## src/rtl/stepper_pkg.sv

```systemverilog
// Shared constants for the step/dir receiver: register map, CONTROL/STATUS
// bit positions and the coil phase table.
package stepper_pkg;

  localparam logic [3:0] ADDR_POSITION  = 4'h0;
  localparam logic [3:0] ADDR_CONTROL   = 4'h1;
  localparam logic [3:0] ADDR_MIN_PULSE = 4'h2;
  localparam logic [3:0] ADDR_STATUS    = 4'h3;
  localparam logic [3:0] ADDR_PERIOD    = 4'h4;

  localparam int CTRL_HALF   = 0;
  localparam int CTRL_INVERT = 1;
  localparam int CTRL_HOLD   = 2;

  localparam int STAT_DIR_SETUP = 0;
  localparam int STAT_MISSED    = 2;

  // Coil drive {B-, A-, B+, A+}; element [0] sits in the low nibble.
  localparam logic [7:0][3:0] PHASE_TABLE = {
    4'b1001, 4'b1000, 4'b1100, 4'b0100,
    4'b0110, 4'b0010, 4'b0011, 4'b0001
  };

endpackage

```

## src/rtl/step_input_filter.sv

```systemverilog
// Two-flop synchronizer plus a stability filter for one asynchronous input.
// The filtered level follows the input only after it has differed for min_pulse_i cycles.
module step_input_filter (
  input  logic       clk,
  input  logic       reset,
  input  logic       async_i,
  input  logic [7:0] min_pulse_i,
  output logic       level_o,
  output logic       rise_o,
  output logic       toggle_o
);

  logic       meta_q, sync_q;
  logic       level_q, level_d;
  logic       prev_q;
  logic [7:0] cnt_q, cnt_d;
  logic [1:0] prime_q;
  logic       armed_q;
  logic [7:0] min_eff;

  assign min_eff = (min_pulse_i == 8'd0) ? 8'd1 : min_pulse_i;

  always_comb begin
    level_d = level_q;
    cnt_d   = 8'd0;
    if (sync_q != level_q) begin
      if ({1'b0, cnt_q} + 9'd1 >= {1'b0, min_eff}) begin
        level_d = sync_q;
      end else begin
        cnt_d = cnt_q + 8'd1;
      end
    end
  end

  // Rising edges are only reported once a genuine low has been seen after
  // reset, so an input already high at release cannot fake an edge.
  always_ff @(posedge clk or posedge reset) begin
    if (reset) begin
      meta_q  <= 1'b0;
      sync_q  <= 1'b0;
      level_q <= 1'b0;
      prev_q  <= 1'b0;
      cnt_q   <= 8'd0;
      prime_q <= 2'd0;
      armed_q <= 1'b0;
    end else begin
      meta_q  <= async_i;
      sync_q  <= meta_q;
      level_q <= level_d;
      prev_q  <= level_q;
      cnt_q   <= cnt_d;
      if (prime_q != 2'd2) begin
        prime_q <= prime_q + 2'd1;
      end else if (!sync_q) begin
        armed_q <= 1'b1;
      end
    end
  end

  assign level_o  = level_q;
  assign rise_o   = level_q & ~prev_q & armed_q;
  assign toggle_o = level_q ^ prev_q;

endmodule

```

## src/rtl/step_dir_receiver.sv

```systemverilog
// Step/direction receiver: filters step, dir and enable, tracks position and
// coil phase, and exposes POSITION/CONTROL/MIN_PULSE/STATUS/PERIOD over Avalon-MM.
module step_dir_receiver
  import stepper_pkg::*;
#(
  parameter int CLOCK_FREQ_HZ    = 50_000_000,
  parameter int FILTER_CYCLES    = 4,
  parameter int DIR_SETUP_CYCLES = 8
) (
  input  logic        clk,
  input  logic        reset,
  input  logic        write,
  input  logic        read,
  input  logic [3:0]  address,
  input  logic [31:0] writedata,
  output logic [31:0] readdata,
  input  logic        step,
  input  logic        dir,
  input  logic        enable,
  output logic [3:0]  phase,
  output logic        fault
);

  localparam int unsigned unused_clock_hz = CLOCK_FREQ_HZ;
  localparam logic [15:0] DIR_SETUP = 16'(DIR_SETUP_CYCLES);
  localparam logic [7:0]  MIN_RESET = 8'(FILTER_CYCLES);

  logic step_lvl, step_rise, step_tog;
  logic dir_lvl, dir_rise, dir_chg;
  logic en_lvl, en_rise, en_tog;
  logic unused_filter_outs;

  logic [31:0] pos_q, pos_d;
  logic [2:0]  ctrl_q, ctrl_d;
  logic [7:0]  minp_q, minp_d;
  logic [2:0]  status_q, status_d;
  logic [31:0] period_q, period_d;
  logic [31:0] since_q, since_d;
  logic [2:0]  idx_q, idx_d;
  logic [15:0] dir_age_q, dir_age_d;
  logic [3:0]  phase_q, phase_d;
  logic        fault_q;
  logic [31:0] rdata_q, rdata_d;

  logic        step_evt, take_step, fwd;
  logic        wr_pos, wr_ctrl, wr_minp, wr_status;
  logic [2:0]  idx_base, idx_inc, status_set, status_clr;

  step_input_filter u_step_filt (
    .clk(clk), .reset(reset), .async_i(step), .min_pulse_i(minp_q),
    .level_o(step_lvl), .rise_o(step_rise), .toggle_o(step_tog)
  );
  step_input_filter u_dir_filt (
    .clk(clk), .reset(reset), .async_i(dir), .min_pulse_i(minp_q),
    .level_o(dir_lvl), .rise_o(dir_rise), .toggle_o(dir_chg)
  );
  step_input_filter u_en_filt (
    .clk(clk), .reset(reset), .async_i(enable), .min_pulse_i(minp_q),
    .level_o(en_lvl), .rise_o(en_rise), .toggle_o(en_tog)
  );

  assign unused_filter_outs = step_lvl ^ step_tog ^ dir_rise ^ en_rise ^ en_tog;

  always_comb begin
    step_evt  = step_rise;
    take_step = step_evt & en_lvl;
    fwd       = ~(dir_lvl ^ ctrl_q[CTRL_INVERT]);
    wr_pos    = write && (address == ADDR_POSITION);
    wr_ctrl   = write && (address == ADDR_CONTROL);
    wr_minp   = write && (address == ADDR_MIN_PULSE);
    wr_status = write && (address == ADDR_STATUS);

    // A concurrent POSITION write overrides the step; the phase still moves.
    pos_d = pos_q;
    if (wr_pos) begin
      pos_d = writedata;
    end else if (take_step) begin
      pos_d = fwd ? pos_q + 32'd1 : pos_q - 32'd1;
    end

    ctrl_d = wr_ctrl ? writedata[2:0] : ctrl_q;
    minp_d = wr_minp ? writedata[7:0] : minp_q;

    idx_base = (wr_ctrl && !writedata[CTRL_HALF]) ? {idx_q[2:1], 1'b0} : idx_q;
    idx_inc  = ctrl_q[CTRL_HALF] ? 3'd1 : 3'd2;
    idx_d    = idx_base;
    if (take_step) begin
      idx_d = fwd ? idx_base + idx_inc : idx_base - idx_inc;
    end

    dir_age_d = dir_age_q;
    if (dir_chg) begin
      dir_age_d = 16'd0;
    end else if (dir_age_q < DIR_SETUP) begin
      dir_age_d = dir_age_q + 16'd1;
    end

    status_set = 3'b000;
    status_set[STAT_DIR_SETUP] = step_evt && (dir_chg || (dir_age_q < DIR_SETUP));
    status_set[STAT_MISSED]    = step_evt && !en_lvl;
    status_clr = wr_status ? writedata[2:0] : 3'b000;
    status_d   = (status_q & ~status_clr) | status_set;

    since_d  = (since_q == 32'hFFFF_FFFF) ? since_q : since_q + 32'd1;
    period_d = period_q;
    if (step_evt) begin
      period_d = since_q;
      since_d  = 32'd1;
    end

    phase_d = (en_lvl || ctrl_d[CTRL_HOLD]) ? PHASE_TABLE[idx_d] : 4'b0000;

    rdata_d = rdata_q;
    if (read) begin
      case (address)
        ADDR_POSITION:  rdata_d = pos_q;
        ADDR_CONTROL:   rdata_d = {29'd0, ctrl_q};
        ADDR_MIN_PULSE: rdata_d = {24'd0, minp_q};
        ADDR_STATUS:    rdata_d = {29'd0, status_q};
        ADDR_PERIOD:    rdata_d = period_q;
        default:        rdata_d = 32'd0;
      endcase
    end
  end

  always_ff @(posedge clk or posedge reset) begin
    if (reset) begin
      pos_q     <= 32'd0;
      ctrl_q    <= 3'd0;
      minp_q    <= MIN_RESET;
      status_q  <= 3'd0;
      period_q  <= 32'hFFFF_FFFF;
      since_q   <= 32'hFFFF_FFFF;
      idx_q     <= 3'd0;
      dir_age_q <= DIR_SETUP;
      phase_q   <= 4'b0000;
      fault_q   <= 1'b0;
      rdata_q   <= 32'd0;
    end else begin
      pos_q     <= pos_d;
      ctrl_q    <= ctrl_d;
      minp_q    <= minp_d;
      status_q  <= status_d;
      period_q  <= period_d;
      since_q   <= since_d;
      idx_q     <= idx_d;
      dir_age_q <= dir_age_d;
      phase_q   <= phase_d;
      fault_q   <= |status_q;
      rdata_q   <= rdata_d;
    end
  end

  assign readdata = rdata_q;
  assign phase    = phase_q;
  assign fault    = fault_q;

endmodule

```

## config.mk

```make
export PLATFORM = ihp-sg13g2
export DESIGN_NAME = step_dir_receiver
export DESIGN_NICKNAME = d
export VERILOG_FILES = /design/src/rtl/stepper_pkg.sv /design/src/rtl/step_input_filter.sv /design/src/rtl/step_dir_receiver.sv
export SDC_FILE = /design/constraint.sdc
export NUM_CORES = 1
export LEC_CHECK = 0
export BUFFER_PORTS_ARGS = -buffer_cell sg13g2_buf_2
export CELL_PAD_IN_SITES_DETAIL_PLACEMENT = 1
export CELL_PAD_IN_SITES_GLOBAL_PLACEMENT = 1
export CORE_MARGIN = 17
export CORE_UTILIZATION = 35
export DETAILED_ROUTE_END_ITERATION = 8
export PLACE_DENSITY = 0.59
export SLEW_MARGIN = 20
export SYNTH_ARGS = -nofsm -noshare
export SYNTH_HDL_FRONTEND = slang
export SYNTH_HIERARCHICAL = 1
export SYNTH_SLANG_ARGS = --single-unit
```

## constraint.sdc

```tcl
create_clock -name clk -period 4.9 [get_ports clk]
set_clock_uncertainty 0.05 [all_clocks]
set_input_delay 0.735 -clock clk [delete_from_list [all_inputs] [get_ports clk]]
set_output_delay 0.735 -clock clk [all_outputs]
set_load 0.01 [all_outputs]
```

==> results.cfg, run 1 <==
[worst_setup_path]
critPathMaxFanout = 8
critPathArrivalTime_ns = 2.38
timing.rr.end = pos_q[31]
cp-end-kind = flip-flop
r2r_setup_slack_ns = 2.63
path_class = reg -> reg
start_kind = flip-flop
cp.required_ns = 5.01
rr_worst_depth = 9
r2r_start = u_dir_filt/level_o
cp-startpoint = u_dir_filt/level_o

[floorplanning]
taps = 0
io_pins = 80
core_area_mm2 = 0.0576
initial_core_util_pct = 35.7
dieArea_mm2 = 0.0763
die_h_um = 276
fp.dieW_um = 276
std_cell_rows = 63

[finish]
drive_above_1_share_pct = 9.30
final_util_pct = 39.0
multiInputGateArea_mm2 = 0.00919
n_fill_cell = 4023
seq_area_mm2 = 0.00999
area_growth_pct = 9.43
diodes = 0
design_area_mm2 = 0.0225
nNetsFinal = 1429

[timing]
rsz0062_at_grt = no
max_freq_mhz = 441
worstMarginPinSlew_ns = 0.564
period_needed_ns = 2.27
finalMaxSlewViolations = 0
fin_tns_setup_ns = 0
hold_ws_ns = 0.142
finalCritPeriodShare_pct = 46.2
setup_violations = 0
drv_fanout = 0
slew_headroom_pct = 77.5
hold_violations = 0

[clocking]
h-tree-depth = 2
cts.sinks = 204
worstSkewPairLatency_ns = 0.31
numCtsBuffers = 31
cts_tree = done
cts_setup_buffers = 0
ctsHoldBuffers = 0
clk_pin_slew_ns = 0.03
cts-root-buf = buf_8
clk_path_buf_depth = 3
cts_resized = 0

[routing]
ant_nets = 0
viasPerCell = 6.75
routed-via-count = 9359
drc = 0
dr.pass1.iters = 4
wl_per_cell_um = 33.1
drtIter0Drc = 571
routed_wl_um = 45900

[pwr]
cellPowerDensity_mw_per_mm2 = 240
power_mw = 5.40
vdd_drop_max_v = 0.00334
p_leak_nw = 2180

[global_route]
grt_pass1_vias = 10100
antenna_found_initial = 0
grt_pass1_wl_um = 71900
grt_usage_pct = 7.87
grt_max_degree = 9
grt-ovfl-total = 0

[synth]
synth_warnings = 6
synth_area_mm2 = 0.0205
synth.avg_cell_area_um2 = 16.2
synth_nets = 1310
synth_cells = 1267

[hold_path]
hold_path_end = u_dir_filt/sync_q
hp-class = reg -> reg
hold_path_depth = 0
hold_start = u_dir_filt/meta_q

[place]
gp_congestion = 0.478
numPortBuffers = 79
hpwl_um = 36100
place_area_mm2 = 0.0211

[flow_run]
drv_cap = 0

[run_status]
status = completed
[layer usage]
metal / vias up / GRT usage (%) / wire length [um]
Metal1: 4828 / - / -
Metal2: 4436 / 19.0 / 24300
Metal3: 95 / 13.1 / 21000
Metal4: 0 / 0.0282 / 624
Metal5: - / 0 / 0
[report_power, final]
group          internal [mW]  switching [mW]
clock network          0.902           0.501
registers               2.67           0.222
logic                  0.420           0.685
[per-stage QoR]
step           std cells  worst slack, ns
3_5_place_dp        1353             2.57
5_1_grt             1387             2.48
3_3_place_gp        1353             2.62
2_1_floorplan       1267             1.08
4_1_cts             1387             2.65
6_report            1387             2.63
[layout by cell type (no fill, tap or decap), types with 28 or more instances in the layout]
master,instances
buf_16,28
and3_1,40
nand2b_1,35
nand3_1,65
xor2_1,34
o21ai_1,99
inv_1,64
dfrbpq_1,204
nand2_1,97
buf_2,79
nor2b_1,32
a22oi_1,41
xnor2_1,32
nor2_1,88
buf_1,115
a21oi_1,83
nor3_1,35
nand4_1,33
[area by class of cell]
cell class | instances | share of cell area, %
Clock buffer | 33 | 6.17
Clock inverter | 1 | 0.0484
Inverter | 64 | 1.55
Multi-Input combinational cell | 891 | 40.9
Sequential cell | 204 | 44.5
Timing Repair Buffer | 194 | 6.90
[critical path, cell delays in order, from the launching register on]
cell	delay, ns
dfrbpq_1	0.27
xor2_1	0.36
buf_1	0.23
buf_1	0.16
buf_1	0.20
nand2_2	0.19
nor4_2	0.23
nor3_1	0.08
or4_1	0.22
a221oi_1	0.14
[worst max path at each step]
stage | to | slack (ns)
2_1_floorplan | ctrl_q[0] | 1.08
3_3_place_gp | readdata[22] | 2.62
3_5_place_dp | readdata[22] | 2.57
4_1_cts | pos_q[31] | 2.65
5_1_grt | pos_q[31] | 2.48
6_report | pos_q[31] | 2.63
[registers in the layout, summed over array words and instances (netlist names), 3 cells and up]
| name | flops |
|---|---|
| period_q | 32 |
| minp_q | 8 |
| phase | 4 |
| status_q | 3 |
| u_step_filt/cnt_q | 8 |
| idx_q | 3 |
| u_dir_filt/cnt_q | 8 |
| u_en_filt/cnt_q | 8 |
| readdata | 32 |
| pos_q | 32 |
| since_q | 32 |
| ctrl_q | 3 |
| dir_age_q | 16 |
(Power assumes the default switching activity.)
==> run 2: changes to the inputs <==
--- a/config.mk
+++ b/config.mk
@@ -5,13 +5,14 @@
 export SDC_FILE = /design/constraint.sdc
 export NUM_CORES = 1
 export LEC_CHECK = 0
+export ABC_AREA = 1
 export BUFFER_PORTS_ARGS = -buffer_cell sg13g2_buf_2
 export CELL_PAD_IN_SITES_DETAIL_PLACEMENT = 1
 export CELL_PAD_IN_SITES_GLOBAL_PLACEMENT = 1
 export CORE_MARGIN = 17
 export CORE_UTILIZATION = 35
 export DETAILED_ROUTE_END_ITERATION = 8
-export PLACE_DENSITY = 0.59
+export PLACE_DENSITY = 0.6
 export SLEW_MARGIN = 20
 export SYNTH_ARGS = -nofsm -noshare
 export SYNTH_HDL_FRONTEND = slang
==> constraint.sdc (replaced) <==
create_clock -name clk -period 2.1 [get_ports clk]
set_clock_uncertainty 0.05 [all_clocks]
set_input_delay 0.315 -clock clk [delete_from_list [all_inputs] [get_ports clk]]
set_output_delay 0.315 -clock clk [all_outputs]
set_load 0.01 [all_outputs]
==> run 2 against run 1 <==
Non-clock buffer count up 284. Highest routed layer unchanged. Wire length increased by 2.0%. Setup slack lost 3.6 ns. Area after synthesis shrank 7.3%. The run now ends with negative setup slack unresolved. Clock-buffer cell count is the same. Via count rose by 5.0%. Global-route usage grew 0.85 points. Sequential cell count unchanged. Synthesized cell count down 3.6%.
==> results.cfg, run 2 <==
[clocking]
h-tree-depth = 2
cts_tree = done
ctsHoldBuffers = 0
worstSkewPairLatency_ns = 0.32
cts.sinks = 204
clk_path_buf_depth = 3
clk_pin_slew_ns = 0.03
numCtsBuffers = 31
cts-root-buf = buf_8

[synth]
synth_cells = 1222
synth_nets = 1265
synth_area_mm2 = 0.0191
synth.avg_cell_area_um2 = 15.6
synth_warnings = 6

[routing]
dr.pass1.iters = 4
wl_metal2_um = 26800
wl_metal3_um = 18700
route.metal4.wl_um = 1270
routed-via-count = 9827
drtIter0Drc = 466
ant_nets = 0
wl_per_cell_um = 27.8
viasPerCell = 5.85
drc = 0
routed_wl_um = 46800

[worst_setup_path]
cp.required_ns = 2.24
worst_path_max_delay_cell = nand4_1
worst_path_most_repeated_cell = buf_1
cp_slowest_stage_delay_ns = 0.20
timing.rr.end = since_q[22]
cp-end-kind = flip-flop
r2r_setup_slack_ns = -0.94
crit_end = since_q[22]
start_kind = flip-flop
path_class = reg -> reg
critPathMaxFanout = 2
rr_worst_depth = 30
critPathArrivalTime_ns = 3.18
cp-startpoint = since_q[0]
r2r_start = since_q[0]

[floorplanning]
core_area_mm2 = 0.0537
die_h_um = 267
io_pins = 80
std_cell_rows = 61
initial_core_util_pct = 35.5
dieArea_mm2 = 0.0715
taps = 0
fp.dieW_um = 267

[finish]
final_util_pct = 45.2
diodes = 0
nNetsFinal = 1723
layout_common_cells = 354 x buf_1, 203 x dfrbpq_1, 133 x inv_1, 123 x nand2_1, 107 x buf_2
area_growth_pct = 27.3
mostFrequentLayoutCell = buf_1
drive_above_1_share_pct = 18.7

[pwr]
seq_power_share_pct = 42.0
internal-power_mw = 10.8
p_leak_nw = 1820
vdd_drop_max_v = 0.0294
switchingPower_mw = 4.73
clkPwrFrac_pct = 21.2
cellPowerDensity_mw_per_mm2 = 641
switching_share_pct = 30.5
combinationalPowerShare_pct = 36.8

[timing]
max_freq_mhz = 329
finalMaxSlewViolations = 0
worstMarginPinSlew_ns = 0.566
setup_violations = 51
drv_fanout = 0
period_needed_ns = 3.04
layout_setup_ws_ns = -0.943
slew_headroom_pct = 77.4
rsz0062_at_grt = yes
hold_violations = 0
finalCritPeriodShare_pct = 145

[place]
pre_cts_ws_ns = -0.518
gp_congestion = 0.509
numPortBuffers = 79
hpwl_um = 33100

[global_route]
grt_pass1_wl_um = 73900
grt_pass1_vias = 10600
grt-ovfl-total = 0
antenna_found_initial = 0
grt_usage_pct = 8.72
grt_max_degree = 9

[run_status]
status = complete, but fails checks
violations = negative setup slack

[hold_path]
hp-class = in -> reg

[flow_run]
drv_cap = 0
run 2: cell types whose count changed in the layout (fill, tap and decap cells not counted), moves of 24 or more:
cell	before	now
and3_1	40	0
buf_1	115	354
buf_2	79	107
inv_1	64	133
nand2_1	97	123
nand2_2	1	65
nand2b_1	35	10
nand4_1	33	9
nor2_2	1	55
nor3_1	35	4
xor2_1	34	7
run 2: critical path: cells and delay by family, from the launching register on:
| family | cells | cell delay (ns) |
|---|---|---|
| flip-flops | 1 | 0.18 |
| AO/OA/AOI/OAI | 2 | 0.15 |
| AND/OR/NAND/NOR | 14 | 1.51 |
| buffers and inverters | 14 | 1.01 |
run 2: power by group through the flow:
stage | combinational, mW | clock [mW] | sequential (mW)
final | 5.72 | 3.29 | 6.53
after global routing | 6.34 | 3.47 | 6.61
after detailed placement | 4.64 | 0 | 6.57
after floorplan | 3.03 | 0 | 6.42
after global placement | 4.54 | 0 | 6.57
after CTS | 5.56 | 3.33 | 6.53
run 2: layout make-up:
cell class / count / area (um2)
clock inverters: 1 / 10.9
inverters: 141 / 786
flip-flops and latches: 204 / 10000
repair buffers: 478 / 3890
multi-input cells: 824 / 8180
fillers: 3777 / 29400
clock buffers: 33 / 1390
run 2: how the worst min path moves through the flow:
stage | startpoint | to | slack, ns | cells after the start
2_1_floorplan | u_dir_filt/meta_q | u_dir_filt/sync_q | 0.13 | 0
3_3_place_gp | u_step_filt/meta_q | u_step_filt/sync_q | 0.14 | 0
3_5_place_dp | u_en_filt/meta_q | u_en_filt/sync_q | 0.14 | 0
4_1_cts | step | u_step_filt/meta_q | 0.02 | 1
5_1_grt | step | u_step_filt/meta_q | 0.007 | 1
6_report | step | u_step_filt/meta_q | 0.04 | 1
run 2: routing by layer:
metal / share of wire (%) / GRT usage, %
Metal2: 57 / 23.2
Metal3: 40 / 12.5
Metal4: 2.7 / 0.469
Metal5: 0 / 0
run 2: through the flow:
step	hold slack [ns]	std cells	cell area (um2)	setup TNS (ns)	power, mW
after floorplan	0.134	1222	19200	-15.77	9.45
after global placement	0.138	1489	21300	-15.13	11.1
after detailed placement	0.135	1489	21300	-19.34	11.2
after CTS	0.0175	1721	24300	-19.19	15.4
after global routing	0.00658	1681	24200	-45.92	16.4
final	0.0445	1681	24200	-35.16	15.5
run 2: repair_timing:
action                                  CTS  global route
endpoints found under the hold margin     0             0
pin swaps                                21            32
gates resized for setup                  36            58
endpoints found under the setup margin   47            55
setup buffers                           220            29
gates cloned                              0             0
